**config.mk**
```make
export PLATFORM = asap7
export DESIGN_NAME = scroll_vram_arbiter
export DESIGN_NICKNAME = d
export VERILOG_FILES = /design/src/rtl/scroll_vram_arbiter_pkg.sv /design/src/rtl/scroll_cpu_port.sv /design/src/rtl/scroll_vram_arbiter.sv
export SDC_FILE = /design/constraint.sdc
export NUM_CORES = 1
export LEC_CHECK = 0
export ABC_AREA = 1
export BUFFER_PORTS_ARGS = -buffer_cell BUFx2_ASAP7_75t_R
export CAP_MARGIN = 30
export CORE_UTILIZATION = 55
export CORNER = TC
export CTS_CLUSTER_DIAMETER = 5
export DETAILED_ROUTE_END_ITERATION = 10
export GPL_TIMING_DRIVEN = 0
export PLACE_DENSITY_LB_ADDON = 0.25
export SLEW_MARGIN = 30
export SYNTH_ARGS = -nofsm -noshare
export SYNTH_HDL_FRONTEND = slang
export SYNTH_SLANG_ARGS = --single-unit
```
**constraint.sdc**
```tcl
# times in ps, capacitances in fF
create_clock -name CLK_6M -period 460 [get_ports CLK_6M]
set_input_delay 138 -clock CLK_6M [delete_from_list [all_inputs] [get_ports CLK_6M]]
set_output_delay 138 -clock CLK_6M [all_outputs]
set_load 5 [all_outputs]
```
**src/rtl/scroll_vram_arbiter_pkg.sv**
```systemverilog
// Shared constants for the scroll tilemap VRAM arbiter: slot phases,
// fetch tag encodings, CPU port FSM encodings and the CPU slot decode.
// Macro SCROLL_ARB_LAYER_B_EN enables the layer B fetch slots (phases 2-3);
// without it those phases are handed to the CPU.
package scroll_vram_arbiter_pkg;

  localparam logic [2:0] SLOT_A_NAME = 3'd0;
  localparam logic [2:0] SLOT_A_ATTR = 3'd1;
  localparam logic [2:0] SLOT_B_NAME = 3'd2;
  localparam logic [2:0] SLOT_B_ATTR = 3'd3;

`ifdef SCROLL_ARB_LAYER_B_EN
  localparam logic [2:0] SLOT_CPU_FIRST = 3'd4;
`else
  localparam logic [2:0] SLOT_CPU_FIRST = 3'd2;
`endif

  // Tag carried alongside each issued RAM address until its data returns
  localparam logic [2:0] TAG_NONE   = 3'd0;
  localparam logic [2:0] TAG_A_NAME = 3'd1;
  localparam logic [2:0] TAG_A_ATTR = 3'd2;
  localparam logic [2:0] TAG_B_NAME = 3'd3;
  localparam logic [2:0] TAG_B_ATTR = 3'd4;
  localparam logic [2:0] TAG_CPU_RD = 3'd5;

  localparam logic [1:0] CPU_IDLE  = 2'd0;
  localparam logic [1:0] CPU_PEND  = 2'd1;
  localparam logic [1:0] CPU_GRANT = 2'd2;
  localparam logic [1:0] CPU_DONE  = 2'd3;

  function automatic logic is_cpu_slot(input logic [2:0] ph);
    return ph >= SLOT_CPU_FIRST;
  endfunction

endpackage

```
**src/rtl/scroll_cpu_port.sv**
```systemverilog
// CPU side of the tilemap arbiter: request FSM, read data register and the
// wait signal. The parent supplies the CPU slot decode and the read-capture
// strobe from its tag pipeline; this block tells the parent when to issue.
//
//   state | meaning
//   IDLE  | no request, or previous access released
//   PEND  | cpu_cs_n low, waiting for a CPU slot
//   GRANT | access issued to RAM, waiting for write slot / read data
//   DONE  | access complete, CPU released until cpu_cs_n goes high
module scroll_cpu_port
  import scroll_vram_arbiter_pkg::*;
(
  input  logic       CLK_6M,
  input  logic       rst,
  input  logic       cpu_cs_n,
  input  logic       cpu_rw,
  input  logic       cpu_slot,
  input  logic       rd_capture,
  input  logic [7:0] rd_data,
  output logic       cpu_issue,
  output logic [7:0] cpu_dout,
  output logic       cpu_mrdy_n
);

  logic [1:0] state_q, state_d;
  logic       wr_q, wr_d;
  logic       done_q, done_d;
  logic [7:0] dout_q, dout_d;

  // Issue at the first CPU slot edge of an unserved request
  assign cpu_issue = ~cpu_cs_n & cpu_slot & ((state_q == CPU_IDLE) | (state_q == CPU_PEND));

  // Next-state logic; a released select aborts PEND/GRANT without touching cpu_dout
  always_comb begin
    state_d = state_q;
    wr_d    = wr_q;
    dout_d  = dout_q;
    if (cpu_issue) wr_d = ~cpu_rw;
    case (state_q)
      CPU_IDLE: begin
        if (!cpu_cs_n) state_d = cpu_slot ? CPU_GRANT : CPU_PEND;
      end
      CPU_PEND: begin
        if (cpu_cs_n)      state_d = CPU_IDLE;
        else if (cpu_slot) state_d = CPU_GRANT;
      end
      CPU_GRANT: begin
        if (cpu_cs_n) begin
          state_d = CPU_IDLE;
        end else if (wr_q) begin
          state_d = CPU_DONE;
        end else if (rd_capture) begin
          dout_d  = rd_data;
          state_d = CPU_DONE;
        end
      end
      CPU_DONE: begin
        if (cpu_cs_n) state_d = CPU_IDLE;
      end
      default: state_d = CPU_IDLE;
    endcase
    done_d = (state_d == CPU_DONE);
  end

  // FSM and data registers
  always_ff @(posedge CLK_6M) begin
    if (rst) begin
      state_q <= CPU_IDLE;
      wr_q    <= 1'b0;
      done_q  <= 1'b0;
      dout_q  <= 8'h00;
    end else begin
      state_q <= state_d;
      wr_q    <= wr_d;
      done_q  <= done_d;
      dout_q  <= dout_d;
    end
  end

  assign cpu_dout   = dout_q;
  assign cpu_mrdy_n = cpu_cs_n | done_q;

endmodule

```
**src/rtl/scroll_vram_arbiter.sv**
```systemverilog
// Time-slot arbiter for the scroll tilemap VRAM. hphase selects the slot
// owner each pixel clock; layer fetches return through a 2-stage tag
// pipeline and are paired into {attr, name} tile codes.
// Macro SCROLL_ARB_LAYER_B_EN enables the layer B fetch (phases 2-3).
module scroll_vram_arbiter
  import scroll_vram_arbiter_pkg::*;
(
  input  logic        CLK_6M,
  input  logic        rst,
  input  logic [2:0]  hphase,
  input  logic [11:0] layer_a_tile,
  input  logic [11:0] layer_b_tile,
  input  logic        cpu_cs_n,
  input  logic        cpu_rw,
  input  logic [12:0] cpu_addr,
  input  logic [7:0]  cpu_din,
  output logic [7:0]  cpu_dout,
  output logic        cpu_mrdy_n,
  output logic [12:0] vram_addr,
  output logic        vram_we,
  output logic [7:0]  vram_din,
  input  logic [7:0]  vram_dout,
  output logic [15:0] tile_a_code,
  output logic [15:0] tile_b_code,
  output logic        tile_a_stb,
  output logic        tile_b_stb
);

  logic        cpu_slot;
  logic        cpu_issue;
  logic        rd_capture;
  logic [2:0]  tag1_q, tag2_q;
  logic [12:0] vram_addr_q;
  logic        vram_we_q;
  logic [7:0]  vram_din_q;

  assign cpu_slot   = is_cpu_slot(hphase);
  assign rd_capture = (tag2_q == TAG_CPU_RD);

  scroll_cpu_port u_cpu_port (
    .CLK_6M     (CLK_6M),
    .rst        (rst),
    .cpu_cs_n   (cpu_cs_n),
    .cpu_rw     (cpu_rw),
    .cpu_slot   (cpu_slot),
    .rd_capture (rd_capture),
    .rd_data    (vram_dout),
    .cpu_issue  (cpu_issue),
    .cpu_dout   (cpu_dout),
    .cpu_mrdy_n (cpu_mrdy_n)
  );

  // Register the slot owner's RAM request and advance the tag pipeline
  always_ff @(posedge CLK_6M) begin
    if (rst) begin
      vram_addr_q <= 13'h0000;
      vram_we_q   <= 1'b0;
      vram_din_q  <= 8'h00;
      tag1_q      <= TAG_NONE;
      tag2_q      <= TAG_NONE;
    end else begin
      vram_we_q <= 1'b0;
      tag1_q    <= TAG_NONE;
      tag2_q    <= tag1_q;
      if (hphase == SLOT_A_NAME) begin
        vram_addr_q <= {layer_a_tile, 1'b0};
        tag1_q      <= TAG_A_NAME;
      end else if (hphase == SLOT_A_ATTR) begin
        vram_addr_q <= {layer_a_tile, 1'b1};
        tag1_q      <= TAG_A_ATTR;
      end
`ifdef SCROLL_ARB_LAYER_B_EN
      else if (hphase == SLOT_B_NAME) begin
        vram_addr_q <= {layer_b_tile, 1'b0};
        tag1_q      <= TAG_B_NAME;
      end else if (hphase == SLOT_B_ATTR) begin
        vram_addr_q <= {layer_b_tile, 1'b1};
        tag1_q      <= TAG_B_ATTR;
      end
`endif
      else if (cpu_issue) begin
        vram_addr_q <= cpu_addr;
        vram_we_q   <= ~cpu_rw;
        vram_din_q  <= cpu_din;
        tag1_q      <= cpu_rw ? TAG_CPU_RD : TAG_NONE;
      end
    end
  end

  assign vram_addr = vram_addr_q;
  assign vram_we   = vram_we_q;
  assign vram_din  = vram_din_q;

  logic [7:0]  a_name_q;
  logic        a_name_ok_q;
  logic [15:0] a_code_q;
  logic        a_stb_q;

  // Layer A: only a name captured on the edge just before the attr forms a code
  always_ff @(posedge CLK_6M) begin
    if (rst) begin
      a_name_q    <= 8'h00;
      a_name_ok_q <= 1'b0;
      a_code_q    <= 16'h0000;
      a_stb_q     <= 1'b0;
    end else begin
      a_stb_q     <= 1'b0;
      a_name_ok_q <= (tag2_q == TAG_A_NAME);
      if (tag2_q == TAG_A_NAME) a_name_q <= vram_dout;
      if ((tag2_q == TAG_A_ATTR) && a_name_ok_q) begin
        a_code_q <= {vram_dout, a_name_q};
        a_stb_q  <= 1'b1;
      end
    end
  end

  assign tile_a_code = a_code_q;
  assign tile_a_stb  = a_stb_q;

`ifdef SCROLL_ARB_LAYER_B_EN
  logic [7:0]  b_name_q;
  logic        b_name_ok_q;
  logic [15:0] b_code_q;
  logic        b_stb_q;

  // Layer B: same pairing rule as layer A
  always_ff @(posedge CLK_6M) begin
    if (rst) begin
      b_name_q    <= 8'h00;
      b_name_ok_q <= 1'b0;
      b_code_q    <= 16'h0000;
      b_stb_q     <= 1'b0;
    end else begin
      b_stb_q     <= 1'b0;
      b_name_ok_q <= (tag2_q == TAG_B_NAME);
      if (tag2_q == TAG_B_NAME) b_name_q <= vram_dout;
      if ((tag2_q == TAG_B_ATTR) && b_name_ok_q) begin
        b_code_q <= {vram_dout, b_name_q};
        b_stb_q  <= 1'b1;
      end
    end
  end

  assign tile_b_code = b_code_q;
  assign tile_b_stb  = b_stb_q;
`else
  logic unused_layer_b;
  assign unused_layer_b = ^layer_b_tile;
  assign tile_b_code    = 16'h0000;
  assign tile_b_stb     = 1'b0;
`endif

endmodule
```
**asap7_excerpts/config.mk**
```make
# Some lines of asap7/config.mk
# A value set with ?= is a default, which the design's own settings replace.
export DONT_USE_CELLS          = *x1p*_ASAP7* *xp*_ASAP7*
export DONT_USE_CELLS          += SDF* ICG*
export PLACE_DENSITY ?= 0.60
export MIN_ROUTING_LAYER       ?= M2
export MIN_CLK_ROUTING_LAYER   ?= M4
export MAX_ROUTING_LAYER       ?= M7
```
**asap7_excerpts/tech.lef**
```lef
# Some lines of asap7/lef/asap7_tech_1x_201209.lef
LAYER M1
  TYPE ROUTING ;
  DIRECTION VERTICAL ;
  PITCH 0.036 ;
  WIDTH 0.018 ;
END M1
LAYER M2
  TYPE ROUTING ;
  DIRECTION HORIZONTAL ;
  WIDTH 0.018 ;
  PITCH 0.045 0.036 ;
END M2
LAYER M3
  TYPE ROUTING ;
  DIRECTION VERTICAL ;
  PITCH 0.036 ;
  WIDTH 0.018 ;
END M3
LAYER M4
  TYPE ROUTING ;
  DIRECTION HORIZONTAL ;
  PITCH 0.048 ;
  WIDTH 0.024 ;
END M4
LAYER M5
  TYPE ROUTING ;
  DIRECTION VERTICAL ;
  PITCH 0.048 ;
  WIDTH 0.024 ;
END M5
LAYER M6
  TYPE ROUTING ;
  DIRECTION HORIZONTAL ;
  PITCH 0.064 ;
  WIDTH 0.032 ;
END M6
LAYER M7
  TYPE ROUTING ;
  DIRECTION VERTICAL ;
  PITCH 0.064 ;
  WIDTH 0.032 ;
  TYPE ROUTING ;
  DIRECTION VERTICAL ;
END M7
# Some lines of asap7/lef/asap7sc7p5t_28_R_1x_220121a.lef
SITE asap7sc7p5t
  CLASS CORE ;
  SIZE 0.054 BY 0.270 ;
END asap7sc7p5t
```
**asap7_excerpts/setRC.tcl**
```tcl
# Some lines of asap7/setRC.tcl
# kohm/um and fF/um, for estimates until the routed wires are extracted.
set_layer_rc -layer M2 -resistance 4.62311E-02 -capacitance 1.84542E-01
set_layer_rc -layer M3 -resistance 3.63251E-02 -capacitance 1.53955E-01
set_layer_rc -layer M4 -resistance 2.03083E-02 -capacitance 1.89434E-01
set_layer_rc -layer M5 -resistance 1.93005E-02 -capacitance 1.71593E-01
set_layer_rc -layer M6 -resistance 1.18619E-02 -capacitance 1.76146E-01
set_layer_rc -layer M7 -resistance 1.25311E-02 -capacitance 1.47030E-01
set_wire_rc -signal -resistance 3.23151E-02 -capacitance 1.73323E-01
set_wire_rc -clock -resistance 5.13971E-02 -capacitance 1.44549E-01
```
**asap7_excerpts/cells.lib**
```liberty
/* Parts of the Liberty data used for synthesis and timing (excerpt, values as in the source). It
   holds, for a selection of cell families, the type with the most instances after synthesis of run
   1. Some cells of the worst setup path after synthesis of run 1 are included. Delay tables are
   given for some arcs of that path, cut to the rows and columns near its slews and loads. The other
   tables are samples, cut to their first index points. All files have the units and conditions of
   the first. Everything else is left out. */
/* asap7/lib/NLDM/asap7sc7p5t_AO_RVT_TT_nldm_211120.lib.gz */
library (asap7sc7p5t_AO_RVT_TT_nldm_211120) {
  delay_model : table_lookup;
  capacitive_load_unit (1,ff);
  leakage_power_unit : "1pW";
  time_unit : "1ps";
  voltage_unit : "1V";
  input_threshold_pct_fall : 50;
  input_threshold_pct_rise : 50;
  nom_temperature : 25;
  nom_voltage : 0.7;
  output_threshold_pct_fall : 50;
  output_threshold_pct_rise : 50;
  slew_lower_threshold_pct_fall : 10;
  slew_lower_threshold_pct_rise : 10;
  slew_upper_threshold_pct_fall : 90;
  slew_upper_threshold_pct_rise : 90;
  operating_conditions (PVT_0P7V_25C) {
    process : 1;
    temperature : 25;
    voltage : 0.7;
  }
  power_lut_template (power_template_7x7_x1) {
    variable_1 : input_transition_time;
    variable_2 : total_output_net_capacitance;
  }
  cell (AOI21x1_ASAP7_75t_R) {
    area : 0.11664;
    leakage_power () {
      value : 126.959;
    }
    pin (Y) {
      direction : output;
      function : "(!A1 * !B) + (!A2 * !B)";
      internal_power () {
        related_pin : "B";
        when : "(!A1 * !A2)";
        rise_power (power_template_7x7_x1) {
          index_1 ("5, 10");
          index_2 ("0.36, 0.72");
          values ( \
            "0.253657, 0.257604", \
            "0.247912, 0.252821" \
          );
        }
      }
    }
    pin (A1) {
      direction : input;
      capacitance : 1.11252;
    }
    pin (A2) {
      direction : input;
      capacitance : 0.963289;
    }
    pin (B) {
      direction : input;
      capacitance : 1.13437;
    }
  }
}
/* asap7/lib/NLDM/asap7sc7p5t_INVBUF_RVT_TT_nldm_220122.lib.gz */
library (asap7sc7p5t_INVBUF_RVT_TT_nldm_211120) {
  lu_table_template (delay_template_7x7_x1) {
    variable_1 : input_net_transition;
    variable_2 : total_output_net_capacitance;
  }
  cell (BUFx2_ASAP7_75t_R) {
    area : 0.0729;
    leakage_power () {
      value : 136.426;
    }
    pin (Y) {
      direction : output;
      function : "A";
    }
    pin (A) {
      direction : input;
      capacitance : 0.534279;
    }
  }
  cell (INVx1_ASAP7_75t_R) {
    area : 0.04374;
    leakage_power () {
      value : 51.1588;
    }
    pin (Y) {
      direction : output;
      function : "!A";
      timing () {
        related_pin : "A";
        timing_sense : negative_unate;
        timing_type : combinational;
        cell_fall (delay_template_7x7_x1) {
          index_1 ("5, 10, 20");
          index_2 ("2.88, 5.76");
          values ( \
            "13.0781, 22.4237", \
            "14.8368, 24.1492", \
            "18.4017, 27.697" \
          );
        }
      }
    }
    pin (A) {
      direction : input;
      capacitance : 0.619928;
    }
  }
}
/* asap7/lib/NLDM/asap7sc7p5t_OA_RVT_TT_nldm_211120.lib.gz */
library (asap7sc7p5t_OA_RVT_TT_nldm_211120) {
  cell (OAI21x1_ASAP7_75t_R) {
    area : 0.11664;
    leakage_power () {
      value : 140.085;
    }
    pin (Y) {
      direction : output;
      function : "(!A1 * !A2) + (!B)";
    }
    pin (A1) {
      direction : input;
      capacitance : 1.1124;
    }
    pin (A2) {
      direction : input;
      capacitance : 0.952497;
    }
    pin (B) {
      direction : input;
      capacitance : 1.25069;
    }
  }
}
/* asap7/lib/NLDM/asap7sc7p5t_SEQ_RVT_TT_nldm_220123.lib */
library (asap7sc7p5t_SEQ_RVT_TT_nldm_220123) {
  power_lut_template (passive_power_template_7x1) {
    variable_1 : input_transition_time;
  }
  cell (DFFHQNx1_ASAP7_75t_R) {
    area : 0.2916;
    leakage_power () {
      value : 229.737;
    }
    pin (QN) {
      direction : output;
      function : "IQN";
    }
    pin (CLK) {
      direction : input;
      capacitance : 0.474736;
      internal_power () {
        when : "(!D * !QN)";
        fall_power (passive_power_template_7x1) {
          index_1 ("5, 10, 20");
          values ( \
            "0.573837, 0.570405, 0.564506" \
          );
        }
      }
    }
    pin (D) {
      direction : input;
      capacitance : 0.558822;
    }
    ff (IQN,IQNN) {
      clocked_on : "CLK";
      next_state : "!D";
    }
  }
}
/* asap7/lib/NLDM/asap7sc7p5t_SIMPLE_RVT_TT_nldm_211120.lib.gz */
library (asap7sc7p5t_SIMPLE_RVT_TT_nldm_211120) {
  lu_table_template (delay_template_7x7_x1) {
    variable_1 : input_net_transition;
    variable_2 : total_output_net_capacitance;
  }
  cell (NAND2x1_ASAP7_75t_R) {
    area : 0.08748;
    pin (Y) {
      direction : output;
      function : "(!A) + (!B)";
      timing () {
        related_pin : "B";
        timing_sense : negative_unate;
        timing_type : combinational;
        cell_rise (delay_template_7x7_x1) {
          index_1 ("20, 40");
          index_2 ("2.88, 5.76");
          values ( \
            "22.6515, 34.1504", \
            "29.8862, 41.8162" \
          );
        }
      }
    }
    pin (A) {
      direction : input;
      capacitance : 0.990183;
    }
    pin (B) {
      direction : input;
      capacitance : 0.990331;
    }
  }
}
```
* Use of the excerpt's cells after synthesis of run 1
Instances and area:
- INVx1 | number 78, area 3.412 um^2
- DFFHQNx1 | number 66, area 19.246 um^2
- AOI21x1 | number 50, area 5.832 um^2
- OAI21x1 | number 44, area 5.132 um^2
- BUFx2 | number 23, area 1.677 um^2
- NAND2x1 | number 7, area 0.612 um^2
- other types (18) | number 94, area 10.585 um^2
- all cells | number 362, area 46.496 um^2

* Worst setup path after synthesis of run 1, arc by arc
No wires, ideal clock.
Launch: path type input-to-output, input arrival 138.0 ps
Arc by arc:
- INVx1 | arc A to Y, transitions rise to fall, slew at the input 0.0 ps, fanout 4, load capacitance 4.97 fF, cell delay 18.1 ps
- NAND2x1 | arc B to Y, transitions fall to rise, slew at the input 34.8 ps, fanout 1, load capacitance 5.00 fF, cell delay 36.7 ps
End of the path: arrival time 192.8 ps, data required time 322.0 ps, path slack 129.2 ps

==> run_results.csv, run 1 <==
group,metric,value,unit
status,status,"complete, no violations",
synth,ys_ff_latch,66,
clock_tree,holdBufCountCts,0,
sta,rsz0062_at_grt,"false",
detailed_routing,vias_per_cell,5.88,
detailed_routing,wl_per_cell,1.52,um
cells_and_area,design_area,58.0,um^2
floorplanning,start_util,57.2,%
cells_and_area,fin_util,71.4,%
sta,clock_skew,7.03,ps
synth,syn_area_per_cell,0.128,um^2
worst_setup_path,crit_top_cell,"BUFx2",
detailed_routing,antenna_left,0,
worst_setup_path,start_kind,"input pin",
detailed_routing,num_vias,3245,
clock_tree,cts_buffer_depth,2,
sta,tightestPinTransition,108,ps
min_path,hold_class,"reg2reg",
worst_setup_path,worstSetupStartpoint,"cpu_cs_n",
sta,maxSlewViolCount,0,
worst_setup_path,endpoint_kind,"output port",
floorplanning,core_area,81.3,um^2
worst_setup_path,timing.rr.start,"u_cpu_port.state_q[1]",
worst_setup_path,slowest_stage,"INVx1",
power_and_ir_drop,p_leak,51.4,nW
floorplanning,pin_count,125,
cells_and_area,layout_common_cells,"124 x BUFx2, 78 x INVx1, 66 x DFFHQNx1, 50 x AOI21x1, 44 x OAI21x1",
cells_and_area,layout-drive-gt1-share,36.8,%
synth,yosysTopAreaCellShare,41.4,%
min_path,hp-start,"tag1_q[1]",
floorplanning,die_h,11.2,um
cells_and_area,antenna_cells,0,
clock_tree,cts_resized,0,
power_and_ir_drop,ir_drop,0.00288,V
worst_setup_path,worstPathRequired,322,ps
sta,fin_crit_sh,81.0,%
grt,grt_max_degree,14,
job,cap_viol_max_count,0,
power_and_ir_drop,power,0.384,mW
cells_and_area,fill_cells,469,
synth,yosysWarnings,1,
placement,dp_slack,84.6,ps
clock_tree,postCtsSetupBuffers,0,
clock_tree,cts_tree,"built",
detailed_routing,wl,840,um
worst_setup_path,crit_path_end,"cpu_mrdy_n",
grt,grt_overflow,0,
grt,grt_pass1_wl,1390,um
synth,synthTopCellsByArea,"DFFHQNx1 41%, AOI21x1 13%, OAI21x1 11%",
placement,place_inst,536,
worst_setup_path,critPathMaxStageDelay,31,ps
sta,period_needed,373,ps
sta,holdWs,42.2,ps
detailed_routing,drc,0,
cells_and_area,multi_input_comb_area,20.4,um^2
worst_setup_path,r2r-end,"vram_addr[4]",
sta,tns,0,ps
grt,grt_pass1_vias,3228,
synth,ys_seq_area_share,41.4,%
placement,gp_congestion,0.532,
clock_tree,cts_buffers,9,
clock_tree,clock_latency,65,ps
cells_and_area,instances_no_fill,552,
synth,ys_types,24,
synth,yosysTopAreaCell,"DFFHQNx1",
sta,max_slew_margin,66.2,%
placement,dpl.hpwl,676,um
worst_setup_path,worst-path-max-fanout,4,
clock_tree,root_buffer,"BUFx2",
sta,finalWorstSetupSlack,87.5,ps
cells_and_area,nets,541,
sta,fmax,2680,MHz
synth,postSynthCellCount,362,
power_and_ir_drop,powerDensity,6620,mW/mm^2
worst_setup_path,cp_cell_sequence,"BUFx2 -> INVx1 -> NAND2x1 -> BUFx2",
sta,setup_viol,0,
worst_setup_path,ff2ff_path_depth,5,
placement,placement.io_buffers,92,
grt,grt_usage,8.64,%
sta,finalHoldViolations,0,
placement,place_area,55.8,um^2
floorplanning,die_w,11.2,um
worst_setup_path,regToRegSetupSlack,219,ps
cells_and_area,regArea,19.2,um^2
clock_tree,cts_sinks,66,
worst_setup_path,arrival,235,ps
floorplanning,rows,33,
detailed_routing,drt_iter0_drc,58,
floorplanning,die_area,125,um^2
clock_tree,h-tree-depth,3,
synth,synth_area,46.5,um^2
worst_setup_path,critPathKind,"in2out",
cells_and_area,areaGrowthSynthToFinish,24.8,%
clock_tree,clkTransAtPathRegs,39,ps
cells_and_area,layout_commonest_cell,"BUFx2",
detailed_routing,dr.pass1.iters,2,
## kinds of logic after synthesis
family                 synth area share, %
AOI/OAI and AO/OA                     28.8
DFF                                   41.4
other                               0.0941
and+or+nand+nor                       15.1
buffers and inverters                 14.7
## state kept, by name, indices dropped and copies added (netlist names)
| name | count |
|---|---|
| a_name_ok_q | 1 |
| a_name_q | 8 |
| tag1_q | 3 |
| tag2_q | 3 |
| tile_a_code | 16 |
| tile_a_stb | 1 |
| u_cpu_port.cpu_dout | 8 |
| u_cpu_port.done_q | 1 |
| u_cpu_port.state_q | 2 |
| u_cpu_port.wr_q | 1 |
| vram_addr | 13 |
| vram_din | 8 |
| vram_we | 1 |
## worst max-delay path, delay by kind of cell
kind | cells | cell delay (ps)
and+or+nand+nor | 1 | 15
buffers and inverters | 3 | 80
## cell usage after synthesis (all sizes together)
cell	number
NOR2	14
OA21	9
AND2	15
NOR3	1
DFFHQN	66
TIELO	1
OAI22	9
AOI21	50
OR3	14
AO21	2
OAI21	44
AND3	2
NAND2	10
NAND3	9
INV	80
BUF	36
## area by class of cell
cell class                 count  share of cell area [%]
clock buffer                  11                    2.64
tap                           66                    3.32
timing repair buffer          92                    11.6
buffer                        36                    5.65
multi-input combinational    179                    35.1
sequential                    66                    33.2
clock inverter                 5                    1.16
tie                           17                    1.28
inverter                      80                    6.11
## routing by layer
layer,vias to the layer above,GRT usage [%],wire [um]
M5,2,4.82,65
M2,1629,16.4,276
M3,198,16.7,392
M1,1341,-,-
M4,75,4.77,106
M7,-,0,0
M6,0,0,0
## power breakdown
group | total [mW] | leakage (nW) | switching [mW] | internal (mW)
Sequential | 0.179 | 14.6 | 0.00352 | 0.176
Clock | 0.140 | 2.60 | 0.0709 | 0.0688
Combinational | 0.0654 | 34.2 | 0.0407 | 0.0247
## worst min path at each step
stage	end	slack, ps	cells past startpoint
2_1_floorplan	tag2_q[0]	49	1
3_3_place_gp	tag2_q[0]	49	1
3_5_place_dp	tag2_q[1]	49	1
4_1_cts	tag2_q[2]	42	1
5_1_grt	tag2_q[2]	45	1
6_report	tag2_q[1]	42	1
(Power assumes the default switching activity.)
==> run 2, diff against run 1 <==
- ABC_AREA: 1 -> 0
- CORE_UTILIZATION: 55 -> 50
- clock period: 460 -> 355 ps (I/O delays scaled with it)
==> run 2 against run 1 <==
Sequential power rose by 30%. Non-clock buffer count rose by 1. Critical path depth did not move. Largest cell class is now registers.
==> run_results.csv, run 2 <==
group,metric,value,unit
status,status,"complete, no violations",
placement,placement.io_buffers,94,
power_and_ir_drop,ir_drop,0.00270,V
grt,grt_pass1_vias,2941,
synth,ys_seq_area_share,48.3,%
power_and_ir_drop,switching_share,26.4,%
sta,period_needed,309,ps
cells_and_area,nets,491,
worst_setup_path,start_kind,"input pin",
power_and_ir_drop,clock_power_share,34.6,%
placement,gp_congestion,0.543,
sta,max_slew_margin,81.6,%
clock_tree,postCtsSetupBuffers,0,
detailed_routing,dr.pass1.iters,4,
job,cap_viol_max_count,0,
clock_tree,holdBufCountCts,0,
grt,grt_usage,8.17,%
floorplanning,pin_count,125,
min_path,hold_class,"reg2reg",
detailed_routing,wl_per_cell,1.56,um
worst_setup_path,endpoint_kind,"output port",
clock_tree,clock_latency,63,ps
synth,synthFlopType,"DFFHQNx1",
clock_tree,cts_buffer_depth,2,
power_and_ir_drop,p_seq_share,49.9,%
cells_and_area,layout-drive-gt1-share,47.2,%
detailed_routing,antenna_left,0,
sta,fmax,3230,MHz
cells_and_area,fill_cells,432,
power_and_ir_drop,p_leak,48.3,nW
synth,yosysTopAreaCell,"DFFHQNx1",
synth,ys_ff_latch,66,
cells_and_area,instances_no_fill,500,
detailed_routing,drt_iter0_drc,63,
placement,place_inst,484,
floorplanning,core_area,76.5,um^2
sta,tns,0,ps
grt,grt_max_degree,12,
floorplanning,die_h,10.9,um
cells_and_area,antenna_cells,0,
worst_setup_path,crit_top_cell,"BUFx2",
sta,maxSlewViolCount,0,
worst_setup_path,critPathKind,"in2out",
clock_tree,h-tree-depth,3,
synth,synth_area,39.8,um^2
clock_tree,cts_sinks,66,
worst_setup_path,cp_cell_sequence,"BUFx2 -> INVx1 -> NAND2x1 -> BUFx2",
power_and_ir_drop,internal_power,0.342,mW
power_and_ir_drop,power.switching,0.123,mW
sta,rsz0062_at_grt,"false",
detailed_routing,vias_per_cell,5.99,
cells_and_area,layout_common_cells,"126 x BUFx2, 66 x DFFHQNx1, 61 x INVx1, 45 x OA211x2, 26 x NAND2x1",
worst_setup_path,critPathMaxStageDelay,29,ps
sta,fin_crit_sh,87.2,%
synth,synthTopCellsByArea,"DFFHQNx1 48%, OA211x2 13%, INVx1 6.7%",
synth,syn_area_per_cell,0.129,um^2
cells_and_area,layout_commonest_cell,"BUFx2",
synth,ys_types,23,
clock_tree,root_buffer,"BUFx2",
clock_tree,cts_tree,"built",
floorplanning,die_area,119,um^2
sta,tightestPinTransition,58.7,ps
cells_and_area,largest_register_ffs,16,
worst_setup_path,slowest_stage,"BUFx2",
worst_setup_path,worst-path-max-fanout,8,
synth,yosysWarnings,1,
placement,dpl.hpwl,615,um
clock_tree,cts_resized,0,
floorplanning,die_w,10.9,um
floorplanning,start_util,52.1,%
grt,grt_pass1_wl,1270,um
cells_and_area,areaGrowthSynthToFinish,28.1,%
sta,clock_skew,5.65,ps
synth,yosysMostFrequentCell,"DFFHQNx1",
floorplanning,rows,32,
worst_setup_path,worstPathRequired,249,ps
synth,yosysTopAreaCellShare,48.3,%
cells_and_area,fin_util,66.7,%
sta,setup_viol,0,
clock_tree,clkTransAtPathRegs,31,ps
power_and_ir_drop,p_comb_share,15.5,%
synth,async_flop_share,0,%
synth,postSynthCellCount,310,
detailed_routing,wl,781,um
detailed_routing,num_vias,2996,
worst_setup_path,arrival,203,ps
power_and_ir_drop,powerDensity,9110,mW/mm^2
synth,post_synth_most_frequent_cells,"66 x DFFHQNx1, 61 x INVx1, 45 x OA211x2",
sta,finalHoldViolations,0,
grt,grt_overflow,0,
detailed_routing,drc,0,
clock_tree,cts_buffers,9,
[run 2: changes by cell type after synthesis, moves of 11 or more]
| cell | change |
|---|---|
| AOI21x1 | -47 |
| OR2x2 | +11 |
| AND3x1 | +12 |
| NAND2x1 | +19 |
| OAI21x1 | -44 |
| INVx1 | -17 |
| OA211x2 | +45 |
| AND2x2 | -15 |
[run 2: metal layers]
layer  track usage, %  routed length [um]  vias up
M5               4.83                  66        0
M2               16.5                 291     1487
M4               4.09                  81       82
M3               15.0                 342      204
M7                  0                   0        -
M6                  0                   0        0
M1                  -                   -     1223
[run 2: kinds of logic (layout without fill, tap and decap cells)]
kind of cell	count (synthesis)	after routing	synth area share, %
and+or+nand+nor	80	80	18.1
other	1	17	0.110
AOI/OAI and AO/OA	64	64	18.9
buffers and inverters	99	209	14.6
DFF	66	66	48.3
[run 2: worst paths after layout]
check,from,to,slack [ps],depth (start not counted)
max,cpu_cs_n,cpu_mrdy_n,46,4
min,tag1_q[2],tag2_q[2],48,1
max reg2reg,tag2_q[0],tile_a_code[9],130,6
min reg2reg,tag1_q[2],tag2_q[2],48,1
[run 2: metrics by stage]
stage               instance area (um^2)  power [mW]  setup WS (ps)  hold slack [ps]
global placement                    49.3       0.313           46.1             48.8
floorplan                           40.5       0.293           97.2             48.5
global route                        51.1       0.477           38.1             49.7
CTS                                 51.1       0.467           45.2             48.5
detailed placement                  49.3       0.314           45.3             49.2
finish                              51.1       0.465           45.5             48.3
[run 2: cell type report]
| type | instances | area (um^2) | share of cell area, % |
|---|---|---|---|
| sequential | 66 | 19.2 | 37.7 |
| tap | 64 | 1.87 | 3.66 |
| clock inverter | 2 | 0.146 | 0.286 |
| buffer | 35 | 2.93 | 5.74 |
| tie | 17 | 0.744 | 1.46 |
| inverter | 64 | 2.87 | 5.63 |
| clock buffer | 14 | 1.65 | 3.23 |
| multi-input combinational | 144 | 14.8 | 28.9 |
| timing repair buffer | 94 | 6.85 | 13.4 |
[run 2: power groups by stage]
stage	combinational, mW	clock (mW)	sequential, mW
after floorplan	0.0512	0	0.241
after global placement	0.0714	0	0.242
after detailed placement	0.0719	0	0.242
after CTS	0.0721	0.163	0.232
after global routing	0.0751	0.170	0.232
final	0.0719	0.161	0.232
[run 2: critical path: cells and delay by family]
family | cells | cell delay [ps]
buffers and inverters | 3 | 79
and+or+nand+nor | 1 | 15
